<file path="config.mk">
export PLATFORM = asap7
export DESIGN_NAME = multicycle_controller
export DESIGN_NICKNAME = d
export VERILOG_FILES = /design/src/rtl/multicycle_controller.sv
export SDC_FILE = /design/constraint.sdc
export NUM_CORES = 1
export LEC_CHECK = 0
export ABC_AREA = 1
export BUFFER_PORTS_ARGS = -buffer_cell BUFx2_ASAP7_75t_R
export CAP_MARGIN = 5
export CELL_PAD_IN_SITES_DETAIL_PLACEMENT = 1
export CELL_PAD_IN_SITES_GLOBAL_PLACEMENT = 1
export CORE_ASPECT_RATIO = 0.75
export CORE_MARGIN = 1
export CORE_UTILIZATION = 42
export CORNER = TC
export DETAILED_ROUTE_END_ITERATION = 8
export GPL_TIMING_DRIVEN = 0
export PLACE_DENSITY = 0.94
export SLEW_MARGIN = 20
export SYNTH_ARGS = -nofsm -noshare
export SYNTH_HDL_FRONTEND = slang
export SYNTH_SLANG_ARGS = --single-unit
</file>
<file path="constraint.sdc">
# times in ps, capacitances in fF
create_clock -name clk -period 430 [get_ports clk]
set_input_delay 64.5 -clock clk [delete_from_list [all_inputs] [get_ports clk]]
set_output_delay 64.5 -clock clk [all_outputs]
set_load 1 [all_outputs]
</file>
<file path="src/rtl/multicycle_controller.sv">
// Multi-cycle MIPS control FSM: sequences fetch/decode/execute/memory/writeback,
// drives datapath selects and strobes, and times out on a stalled memory handshake.
module multicycle_controller #(
  parameter int ALUOP_W     = 4,
  parameter bit MEM_WAIT_EN = 1'b1,
  parameter int WAIT_LIMIT  = 15
) (
  input  logic               clk,
  input  logic               rst,
  input  logic [5:0]         opcode,
  input  logic [5:0]         func,
  input  logic               zero,
  input  logic               mem_ready,
  output logic               pc_en,
  output logic               iord,
  output logic               readmem,
  output logic               writemem,
  output logic               ir_en,
  output logic               regdst,
  output logic               memtoreg,
  output logic               regwrite,
  output logic               alusrca,
  output logic [1:0]         alusrcb,
  output logic [ALUOP_W-1:0] aluop,
  output logic [1:0]         pcsrc,
  output logic [3:0]         state,
  output logic               retire,
  output logic               illegal,
  output logic               bus_error
);

  typedef enum logic [3:0] {
    S_FETCH  = 4'd0,
    S_DECODE = 4'd1,
    S_MEMADR = 4'd2,
    S_MEMRD  = 4'd3,
    S_MEMWB  = 4'd4,
    S_MEMWR  = 4'd5,
    S_EXEC   = 4'd6,
    S_RWB    = 4'd7,
    S_BRANCH = 4'd8,
    S_JUMP   = 4'd9,
    S_IEXEC  = 4'd10,
    S_IWB    = 4'd11,
    S_JUMPR  = 4'd12,
    S_ERR    = 4'd15
  } state_e;

  state_e     state_q, state_d;
  logic [7:0] wait_q, wait_d;
  logic [3:0] alu_c;
  logic       ready_eff;
  logic       timeout;
  logic       mem_state;

  function automatic logic r_func_ok(input logic [5:0] f);
    return f inside {6'd0, 6'd2, 6'd3, 6'd32, 6'd33, 6'd34, 6'd35, 6'd36, 6'd37, 6'd39, 6'd42};
  endfunction

  function automatic logic [3:0] r_aluop(input logic [5:0] f);
    case (f)
      6'd32, 6'd33: return 4'h8;
      6'd34, 6'd35: return 4'hA;
      6'd36:        return 4'hC;
      6'd37:        return 4'hD;
      6'd39:        return 4'hF;
      6'd42:        return 4'h5;
      6'd2:         return 4'h2;
      6'd3:         return 4'h3;
      default:      return 4'h0;
    endcase
  endfunction

  function automatic logic [3:0] i_aluop(input logic [5:0] op);
    case (op)
      6'h0A:   return 4'h5;
      6'h0C:   return 4'hC;
      6'h0D:   return 4'hD;
      default: return 4'h8;
    endcase
  endfunction

  // With waiting disabled every memory access completes in its first cycle.
  assign ready_eff = MEM_WAIT_EN ? mem_ready : 1'b1;
  assign timeout   = MEM_WAIT_EN && !mem_ready && (wait_q == 8'(WAIT_LIMIT));
  assign mem_state = (state_q == S_FETCH) || (state_q == S_MEMRD) || (state_q == S_MEMWR);

  always_ff @(posedge clk or posedge rst) begin
    if (rst) begin
      state_q <= S_FETCH;
      wait_q  <= '0;
    end else begin
      // NOTE: non-blocking so every register samples the pre-edge values of its peers.
      state_q <= state_d;
      wait_q  <= wait_d;
    end
  end

  always_comb begin
    // NOTE: every output gets a default before the case, so no path can infer a latch.
    state_d   = S_FETCH;
    pc_en     = 1'b0;
    iord      = 1'b0;
    readmem   = 1'b0;
    writemem  = 1'b0;
    ir_en     = 1'b0;
    regdst    = 1'b0;
    memtoreg  = 1'b0;
    regwrite  = 1'b0;
    alusrca   = 1'b0;
    alusrcb   = 2'd0;
    alu_c     = 4'h0;
    pcsrc     = 2'd0;
    retire    = 1'b0;
    illegal   = 1'b0;
    bus_error = 1'b0;

    case (state_q)
      S_FETCH: begin
        readmem = 1'b1;
        alusrcb = 2'd1;
        alu_c   = 4'h8;
        if (ready_eff) begin
          ir_en   = 1'b1;
          pc_en   = 1'b1;
          state_d = S_DECODE;
        end else if (timeout) begin
          state_d = S_ERR;
        end else begin
          state_d = S_FETCH;
        end
      end
      S_DECODE: begin
        alusrcb = 2'd3;
        alu_c   = 4'h8;
        case (opcode)
          6'h00: begin
            if (func == 6'd8)        state_d = S_JUMPR;
            else if (r_func_ok(func)) state_d = S_EXEC;
            else                      illegal = 1'b1;
          end
          6'h23, 6'h2B:               state_d = S_MEMADR;
          6'h04:                      state_d = S_BRANCH;
          6'h02:                      state_d = S_JUMP;
          6'h08, 6'h0A, 6'h0C, 6'h0D: state_d = S_IEXEC;
          default:                    illegal = 1'b1;
        endcase
      end
      S_EXEC: begin
        alusrca = 1'b1;
        alu_c   = r_aluop(func);
        state_d = S_RWB;
      end
      S_RWB: begin
        regdst   = 1'b1;
        regwrite = 1'b1;
        retire   = 1'b1;
      end
      S_IEXEC: begin
        alusrca = 1'b1;
        alusrcb = 2'd2;
        alu_c   = i_aluop(opcode);
        state_d = S_IWB;
      end
      S_IWB: begin
        regwrite = 1'b1;
        retire   = 1'b1;
      end
      S_MEMADR: begin
        alusrca = 1'b1;
        alusrcb = 2'd2;
        alu_c   = 4'h8;
        state_d = (opcode == 6'h2B) ? S_MEMWR : S_MEMRD;
      end
      S_MEMRD: begin
        iord    = 1'b1;
        readmem = 1'b1;
        if (ready_eff)    state_d = S_MEMWB;
        else if (timeout) state_d = S_ERR;
        else              state_d = S_MEMRD;
      end
      S_MEMWB: begin
        memtoreg = 1'b1;
        regwrite = 1'b1;
        retire   = 1'b1;
      end
      S_MEMWR: begin
        iord     = 1'b1;
        writemem = 1'b1;
        if (ready_eff) begin
          retire  = 1'b1;
          state_d = S_FETCH;
        end else if (timeout) begin
          state_d = S_ERR;
        end else begin
          state_d = S_MEMWR;
        end
      end
      S_BRANCH: begin
        alusrca = 1'b1;
        alu_c   = 4'hA;
        pcsrc   = 2'd1;
        pc_en   = zero;
        retire  = 1'b1;
      end
      S_JUMP: begin
        pcsrc  = 2'd2;
        pc_en  = 1'b1;
        retire = 1'b1;
      end
      S_JUMPR: begin
        pcsrc  = 2'd3;
        pc_en  = 1'b1;
        retire = 1'b1;
      end
      S_ERR: begin
        bus_error = 1'b1;
        state_d   = S_ERR;
      end
      default: state_d = S_FETCH;
    endcase

    // Every memory state exits on ready or timeout, so "still here" means a wait cycle.
    wait_d = (mem_state && (state_d == state_q)) ? wait_q + 8'd1 : 8'd0;

    aluop = ALUOP_W'(alu_c);
    state = state_q;

    // Reset overrides combinationally so no strobe survives into the reset cycle.
    if (rst) begin
      {pc_en, iord, readmem, writemem, ir_en, regdst, memtoreg, regwrite, alusrca,
       alusrcb, pcsrc, retire, illegal, bus_error} = '0;
      aluop = '0;
      state = '0;
    end
  end

endmodule
</file>
==> out/metrics.cfg, run 1 <==
[pwr]
seqPwrFrac_pct = 17.4
peakVddDrop_v = 0.00198
p_leak_nw = 25.6
internal-power_mw = 0.0898
powerDensity_nw_per_um2 = 6630
fin_total_pwr_mw = 0.197
p_comb_share_pct = 73.8
swShare_pct = 54.4
clkPwrFrac_pct = 8.8
switchingPower_mw = 0.107

[final_layout]
final_area_um2 = 29.7
drive_gt1_share_pct = 30.1
nNetsFinal = 300
antenna_cells = 0
utilization_pct = 51.8
syn_to_final_growth_pct = 18.9
instances_no_fill = 330

[sta]
tightest_slew_ps = 96.6
fmax_mhz = 2780
period_needed_ps = 360
fin_tns_setup_ps = 0
hold_slack_ps = 66.1
finalCritPeriodShare_pct = 83.8
slew_violations = 0
fin_ws_ps = 69.8
finalHoldViolations = 0
setup-violations-final = 0
rsz0062_at_grt = false
relSlewSlack_pct = 69.8
fin_worst_skew_ps = 2.62

[global_routing]
grt_usage_pct = 6.92
grt_remaining_overflow = 0
grt_pass1_vias = 1942
grt_pass1_wl_um = 884
grt_max_degree = 22

[yosys]
async_flop_share_pct = 100
ys_ff_latch = 12
synth_commonest_cells = NOR2x1 (45), INVx1 (34), NAND2x1 (27), OAI21x1 (14)
synthFlopType = DFFASRHQNx1
yosysMostFrequentCell = NOR2x1
yosys.cell_types.count = 34
synth_area_per_cell_um2 = 0.108
syn_inst = 232
yosysTopAreaCell = DFFASRHQNx1
syn_area_um2 = 25.0
synthTopCellsByArea = DFFASRHQNx1 (18%), NOR2x1 (16%), NAND2x1 (9.4%)
yosysSeqAreaShare_pct = 18.2
synth_top_area_share_pct = 18.2
yosysWarnings = 1

[placement]
postPlaceCellArea_um2 = 29.5
preCtsSetupSlack_ps = 93.1
placedCellCount = 327
io_buffers = 36
hpwlAfterDp_um = 455
gp_congestion = 0.527

[worst_setup_path]
worstPathRequired_ps = 366
path_class = flip-flop to output pin
arrival_ps = 296
path_max_fanout = 6
end_kind = output pin
cp-start-kind = flip-flop

[cts]
cts_buffers = 3
cts-hold-fix-buffers = 0
cts.path.max_buffers = 2
cts_root_buf = BUFx2
clk_pin_slew_ps = 21
cts.htree.levels = 1
cts_tree = built
post_cts_resized = 0
clk_latency_ps = 40
postCtsSetupBuffers = 0
cts.sink_count = 12

[die]
num_rows = 24
die_h_um = 8.68
coreArea_um2 = 57.4
initial_core_util_pct = 43.6
design.die.area_um2 = 94.7
die_w_um = 10.9
ioPinCount = 40

[route]
firstDrtPassIters = 3
drt_wl_total_um = 525
drc = 0
viasPerCell = 6.05
drtIter0Drc = 22
route.vias.total = 1996
final_antenna_net_count = 0
wl_per_cell_um = 1.59

[min_path]
hold_class = input port to flip-flop

[status]
outcome = completed

[flow_run]
maxCapViolations = 0

metal layers:
metal | routed length, um | global-route usage [%]
M7 | 0 | 0
M6 | 0 | 0
M5 | 13 | 1.52
M4 | 33 | 1.76
M3 | 234 | 13.1
M2 | 243 | 17.2
kinds of logic (layout without fill, tap and decap cells):
| group | count (synthesis) | in the layout | synth area share, % |
|---|---|---|---|
| simple gates | 122 | 122 | 47.5 |
| buf+inv | 47 | 86 | 10.6 |
| compound gates | 43 | 43 | 19.0 |
| flops | 12 | 12 | 18.2 |
| xor+xnor | 7 | 7 | 4.49 |
| other cells | 1 | 12 | 0.175 |
sequential cells by signal, indices dropped and copies added, names as in the netlist:
signal and cells:
wait_q 8, state_q 4
cell usage in the layout (no fill, tap or decap), drive strengths merged, types with 5 or more instances in the layout:
| cell type | Yosys | layout |
|---|---|---|
| AND2 | 13 | 13 |
| AND3 | 11 | 11 |
| AO21 | 9 | 9 |
| AOI21 | 9 | 9 |
| BUF | 7 | 46 |
| DFFASRHQN | 12 | 12 |
| INV | 40 | 40 |
| NAND2 | 31 | 31 |
| NAND3 | 7 | 7 |
| NOR2 | 47 | 47 |
| OA21 | 5 | 5 |
| OAI21 | 14 | 14 |
| TIEHI | 1 | 12 |
| XOR2 | 5 | 5 |
power groups by stage:
stage / registers [mW] / clock network [mW] / logic, mW
after floorplan: 0.0345 / 0 / 0.119
after global placement: 0.0350 / 0 / 0.143
after detailed placement: 0.0350 / 0 / 0.146
after CTS: 0.0343 / 0.0175 / 0.146
after global routing: 0.0345 / 0.0185 / 0.153
final: 0.0343 / 0.0173 / 0.145
critical path, stage by stage, from the launching register on:
cell         delay (ps)
DFFASRHQNx1          91
INVx2                24
NAND2x2              20
INVx2                16
AND3x1               22
AO21x1               26
OR4x1                33
BUFx2                21
cell type report:
cell class	instances	area [um2]
buffer	7	0.787
clock buffer	3	0.219
inverter	40	1.87
sequential	12	4.55
multi-input combinational	172	17.8
tap	48	1.40
tie	12	0.525
timing repair buffer	36	2.62
fill	460	27.7
path summary, 6_finish.rpt:
path                                      start                    to  slack [ps]  cells after the start
max                        state_q[2]$_DFF_PP0_                retire          70                      7
min                                   mem_ready  state_q[0]$_DFF_PP0_          66                      3
max reg2reg                state_q[2]$_DFF_PP0_   wait_q[7]$_DFF_PP0_          90                     11
min reg2reg                 wait_q[0]$_DFF_PP0_   wait_q[0]$_DFF_PP0_          81                      2
max in group asynchronous                   rst   wait_q[3]$_DFF_PP0_         306                      3
min in group asynchronous                   rst  state_q[2]$_DFF_PP0_          89                      3
Note: power is estimated with default switching activity, not from simulation.
==> run 2, diff against run 1 <==
==> constraint.sdc (replaced) <==
# times in ps, capacitances in fF
create_clock -name clk -period 333 [get_ports clk]
set_input_delay 49.95 -clock clk [delete_from_list [all_inputs] [get_ports clk]]
set_output_delay 49.95 -clock clk [all_outputs]
set_load 1 [all_outputs]
==> run 2 against run 1 <==
  * Global-route usage is the same
  * Final cell count increased by 0.91%
  * Clock skew increased by 0.38 ps
  * Largest power group unchanged
  * Power increased by 37%
  * Critical path type unchanged
  * Highest routed layer unchanged
  * Count of clock-buffer cells in the layout is the same
  * Core utilization grew 0.89 points
  * Register-to-register slack got worse by 75 ps
==> out/metrics.cfg, run 2 (same netlist as run 1, synthesis figures left out) <==
[global_routing]
gr-usage-m4_pct = 1.76
grt_pass1_wl_um = 884
grtUsagem2_pct = 17.2
grt_usage_pct = 6.92
gr-usage-m3_pct = 13.1
grt_remaining_overflow = 0
busiest_layer = M2
grt_pass1_vias = 1954
grt_max_degree = 22

[cts]
cts_tree = built
cts_buffers = 3
cts.sink_count = 12
clk_latency_ps = 41
cts.htree.levels = 1
cts_root_buf = BUFx2
cts.path.max_buffers = 2
cts-hold-fix-buffers = 0
clk_pin_slew_ps = 21

[placement]
hpwlAfterDp_um = 455
io_buffers = 36
gp_congestion = 0.527

[route]
wl_m2_um = 240
drt_wl_total_um = 517
drtIter0Drc = 22
wl_m3_um = 232
route.vias.total = 1974
final_antenna_net_count = 0
firstDrtPassIters = 4
wl_per_cell_um = 1.55
drc = 0
viasPerCell = 5.93
dr_wl_m4_um = 32

[worst_setup_path]
max_stage_delay_ps = 62
arrival_ps = 275
worstPathRequired_ps = 283
path_max_fanout = 7
cp-start-kind = flip-flop
slowest_stage = DFFASRHQNx1
path_class = flip-flop to output pin
end_kind = output pin
crit_chain = BUFx6f > NAND2x1 > INVx2 > AND2x2 > AO221x1 > OA21x2 > BUFx2

[pwr]
peakVddDrop_v = 0.00257
p_leak_nw = 26.7
powerDensity_nw_per_um2 = 8900

[final_layout]
final_cell_mix = NOR2x1 (45), BUFx2 (41), INVx1 (32)
nNetsFinal = 303
largest_reg_flops = 8
num-fill-cells = 462
final_common_cell = NOR2x1
reg_top3 = wait_q: 8 flops, state_q: 4 flops
regMostFlops = wait_q
antenna_cells = 0
utilization_pct = 52.7
multi_input_area_um2 = 17.8
syn_to_final_growth_pct = 20.9
seq_area_um2 = 4.55
drive_gt1_share_pct = 31.6

[sta]
setup-violations-final = 0
slew_violations = 0
finalCritPeriodShare_pct = 97.5
tightest_slew_ps = 85.8
hold_slack_ps = 50.8
rsz0062_at_grt = false
finalHoldViolations = 0
fmax_mhz = 3080
fin_worst_skew_ps = 3.00
period_needed_ps = 325
relSlewSlack_pct = 73.2

[die]
die_h_um = 8.68
coreArea_um2 = 57.4
die_w_um = 10.9
design.die.area_um2 = 94.7
ioPinCount = 40
initial_core_util_pct = 43.6
num_rows = 24

[min_path]
hold_class = input port to flip-flop

[flow_run]
maxCapViolations = 0

[status]
outcome = completed

-- run 2: area by class of cell --
cell class	count	area share, %
timing repair buffer	39	9.93
sequential	12	15.0
buffer	7	2.70
clock buffer	3	0.723
tap	48	4.63
inverter	40	6.32
multi-input combinational	172	58.9
tie	12	1.74
-- run 2: per-stage QoR --
stage          TNS [ps]  total power, mW  worst slack [ps]  instance area (um2)  cells
5_1_grt               0            0.282             0.333                 30.2    333
3_5_place_dp      -23.6            0.233             -3.90                 29.5    327
3_3_place_gp      -1.07            0.230            -0.288                 29.5    327
6_report              0            0.269              8.35                 30.2    333
2_1_floorplan         0            0.198              24.4                 25.5    243
4_1_cts               0            0.259              2.50                 29.9    331
-- run 2: critical path, delay by kind of cell (launching register included) --
| kind | cells | cell delay, ps |
|---|---|---|
| AO/OA/AOI/OAI | 2 | 56 |
| buffers and inverters | 3 | 61 |
| flip-flops | 1 | 62 |
| AND/OR/NAND/NOR | 2 | 52 |
-- run 2: worst paths after layout --
path | startpoint | to | slack [ps] | depth (start not counted)
min in group asynchronous | rst | state_q[2]$_DFF_PP0_ | 73 | 3
setup reg to reg | state_q[0]$_DFF_PP0_ | wait_q[0]$_DFF_PP0_ | 15 | 13
max in group asynchronous | rst | wait_q[3]$_DFF_PP0_ | 225 | 3
setup / recovery | state_q[0]$_DFF_PP0_ | aluop[3] | 8 | 7
hold reg to reg | wait_q[0]$_DFF_PP0_ | wait_q[0]$_DFF_PP0_ | 81 | 2
hold / removal | mem_ready | state_q[0]$_DFF_PP0_ | 51 | 3
-- run 2: per-layer routing --
metal	share of wire (%)	vias up
M6	0	0
M7	0	-
M3	45	84
M1	-	834
M2	46	1038
M4	6.2	18
M5	2.5	0
-- run 2: repair_timing --
action | CTS | global route
resized for setup | 2 | 3
gates cloned | 0 | 0
setup buffers | 1 | 2
endpoints found under the setup margin | 12 | 12
-- run 2: where the power goes --
part	total, mW	internal, mW	switching (mW)
sequential	0.0432	0.0384	0.00476
clock	0.0224	0.00931	0.0131
combinational	0.204	0.0799	0.124
==> run 3, diff against run 2 <==
--- a/config.mk
+++ b/config.mk
@@ -12,11 +12,11 @@
 export CELL_PAD_IN_SITES_GLOBAL_PLACEMENT = 1
 export CORE_ASPECT_RATIO = 0.75
 export CORE_MARGIN = 1
-export CORE_UTILIZATION = 42
+export CORE_UTILIZATION = 43
 export CORNER = TC
+export CTS_BUF_LIST = BUFx8_ASAP7_75t_R
 export DETAILED_ROUTE_END_ITERATION = 8
-export GPL_TIMING_DRIVEN = 0
-export PLACE_DENSITY = 0.94
+export PLACE_DENSITY = 0.95
 export SLEW_MARGIN = 20
 export SYNTH_ARGS = -nofsm -noshare
 export SYNTH_HDL_FRONTEND = slang
==> run 3 against run 2 <==
  * Non-clock buffer count increased by 4
  * Final cell count increased by 1.5%
  * Critical endpoint unchanged
  * Routed wire length increased by 10%
  * Fmax decreased by 1.5%
  * Flip-flop and latch count unchanged
  * Core utilization increased by 1.9 points
  * Combinational power increased by 2%
  * Setup slack got worse by 4.9 ps
  * Clock power increased to 2.5 times the previous value
  * Critical path type unchanged
  * Power increased by 15%
==> out/metrics.cfg, run 3 (same netlist as run 1, synthesis figures left out) <==
[placement]
gp_congestion = 0.562
io_buffers = 39
preCtsSetupSlack_ps = 3.86
hpwlAfterDp_um = 478
placedCellCount = 329

[cts]
cts-hold-fix-buffers = 0
cts_root_buf = BUFx8
clk_latency_ps = 43
cts.path.max_buffers = 2
clk_pin_slew_ps = 12
cts_tree = built
cts.htree.levels = 1
cts.sink_count = 12
cts_buffers = 3

[final_layout]
drive_gt1_share_pct = 33.4
syn_to_final_growth_pct = 23.7
largest_reg_flops = 8
final_common_cell = NOR2x1
final_cell_mix = NOR2x1 (45), BUFx2 (39), INVx1 (31)
instances_no_fill = 338
multi_input_area_um2 = 17.8
num-fill-cells = 452
antenna_cells = 0
nNetsFinal = 307
reg_top3 = wait_q: 8 flops, state_q: 4 flops
regMostFlops = wait_q
seq_area_um2 = 4.55

[worst_setup_path]
path_class = flip-flop to output pin
end_kind = output pin
crit_chain = BUFx3 > NAND2x1 > INVx2 > AND2x2 > AO221x1 > OA21x2 > BUFx2
cp-start-kind = flip-flop
slowest_stage = DFFASRHQNx1
worstPathRequired_ps = 283
max_stage_delay_ps = 54
arrival_ps = 280
path_max_fanout = 7

[global_routing]
grt_usage_pct = 7.68
grt_pass1_vias = 2053
grt_remaining_overflow = 0
grt_pass1_wl_um = 930
grt_max_degree = 21

[pwr]
p_leak_nw = 27.8
fin_total_pwr_mw = 0.311
switchingPower_mw = 0.149
internal-power_mw = 0.162
peakVddDrop_v = 0.00260
p_comb_share_pct = 67.1
clkPwrFrac_pct = 18.3
seqPwrFrac_pct = 14.6
swShare_pct = 47.9
powerDensity_nw_per_um2 = 10000

[sta]
finalCritPeriodShare_pct = 99.0
fmax_mhz = 3030
relSlewSlack_pct = 79.9
setup-violations-final = 0
finalHoldViolations = 0
slew_violations = 0
fin_worst_skew_ps = 1.37
fin_ws_ps = 3.40
rsz0062_at_grt = true
period_needed_ps = 330
hold_slack_ps = 59.9
tightest_slew_ps = 64.2

[flow_run]
maxCapViolations = 0

[die]
coreArea_um2 = 56.7
die_w_um = 10.8
design.die.area_um2 = 93.0
initial_core_util_pct = 44.1
ioPinCount = 40
num_rows = 24
die_h_um = 8.60

[min_path]
hold_class = input port to async pin

[route]
firstDrtPassIters = 3
wl_per_cell_um = 1.69
drtIter0Drc = 24
drc = 0
viasPerCell = 6.09
route.vias.total = 2058
drt_wl_total_um = 570
final_antenna_net_count = 0

[status]
outcome = completed

-- run 3: what timing repair did --
item                                    4_1_cts  5_1_grt
pin swaps                                     0        1
resized for setup                             0        4
endpoints found under the setup margin        5       13
setup buffers                                 4        1
-- run 3: area by class of cell --
type	instances	share of cell area, %
Tap cell	48	4.52
Timing Repair Buffer	50	13.1
Clock buffer	4	2.26
Multi-Input combinational cell	172	57.6
Tie cell	12	1.70
Inverter	40	6.17
Sequential cell	12	14.7
-- run 3: path summary, 6_finish.rpt --
| path | from | endpoint | slack [ps] | cells after the start |
|---|---|---|---|---|
| max | state_q[0]$_DFF_PP0_ | aluop[3] | 3 | 7 |
| min | rst | state_q[1]$_DFF_PP0_ | 60 | 3 |
| max reg2reg | state_q[1]$_DFF_PP0_ | wait_q[5]$_DFF_PP0_ | 15 | 12 |
| min reg2reg | wait_q[0]$_DFF_PP0_ | wait_q[0]$_DFF_PP0_ | 84 | 2 |
| max in group asynchronous | rst | wait_q[2]$_DFF_PP0_ | 245 | 3 |
| min in group clk | func[4] | state_q[2]$_DFF_PP0_ | 65 | 5 |
-- run 3: power by group through the flow --
stage	combinational (mW)	sequential (mW)	clock, mW
5_1_grt	0.218	0.0455	0.0581
2_1_floorplan	0.153	0.0446	0
6_report	0.209	0.0454	0.0567
3_3_place_gp	0.182	0.0481	0
3_5_place_dp	0.185	0.0480	0
4_1_cts	0.197	0.0450	0.0567
-- run 3: worst max-delay path, delay by kind of cell (launching register included) --
| family | cells | cell delay, ps |
|---|---|---|
| and+or+nand+nor | 2 | 57 |
| DFF | 1 | 54 |
| AOI/OAI and AO/OA | 2 | 56 |
| buffers and inverters | 3 | 67 |
-- run 3: routing by layer --
metal / up-vias / routed length, um / GRT usage (%)
M6: 0 / 0 / 0
M4: 19 / 52 / 2.43
M1: 843 / - / -
M3: 96 / 265 / 14.6
M5: 0 / 16 / 2.20
M7: - / 0 / 0
M2: 1100 / 236 / 18.1
-- run 3: per-stage QoR --
step	util, %	TNS [ps]	area [um2]
after global routing	54.6	-12.2	30.9
after global placement	52.2	0	29.6
final	54.6	0	30.9
after CTS	54.1	-1.98	30.7
after floorplan	-	0	25.5
after detailed placement	52.2	0	29.6
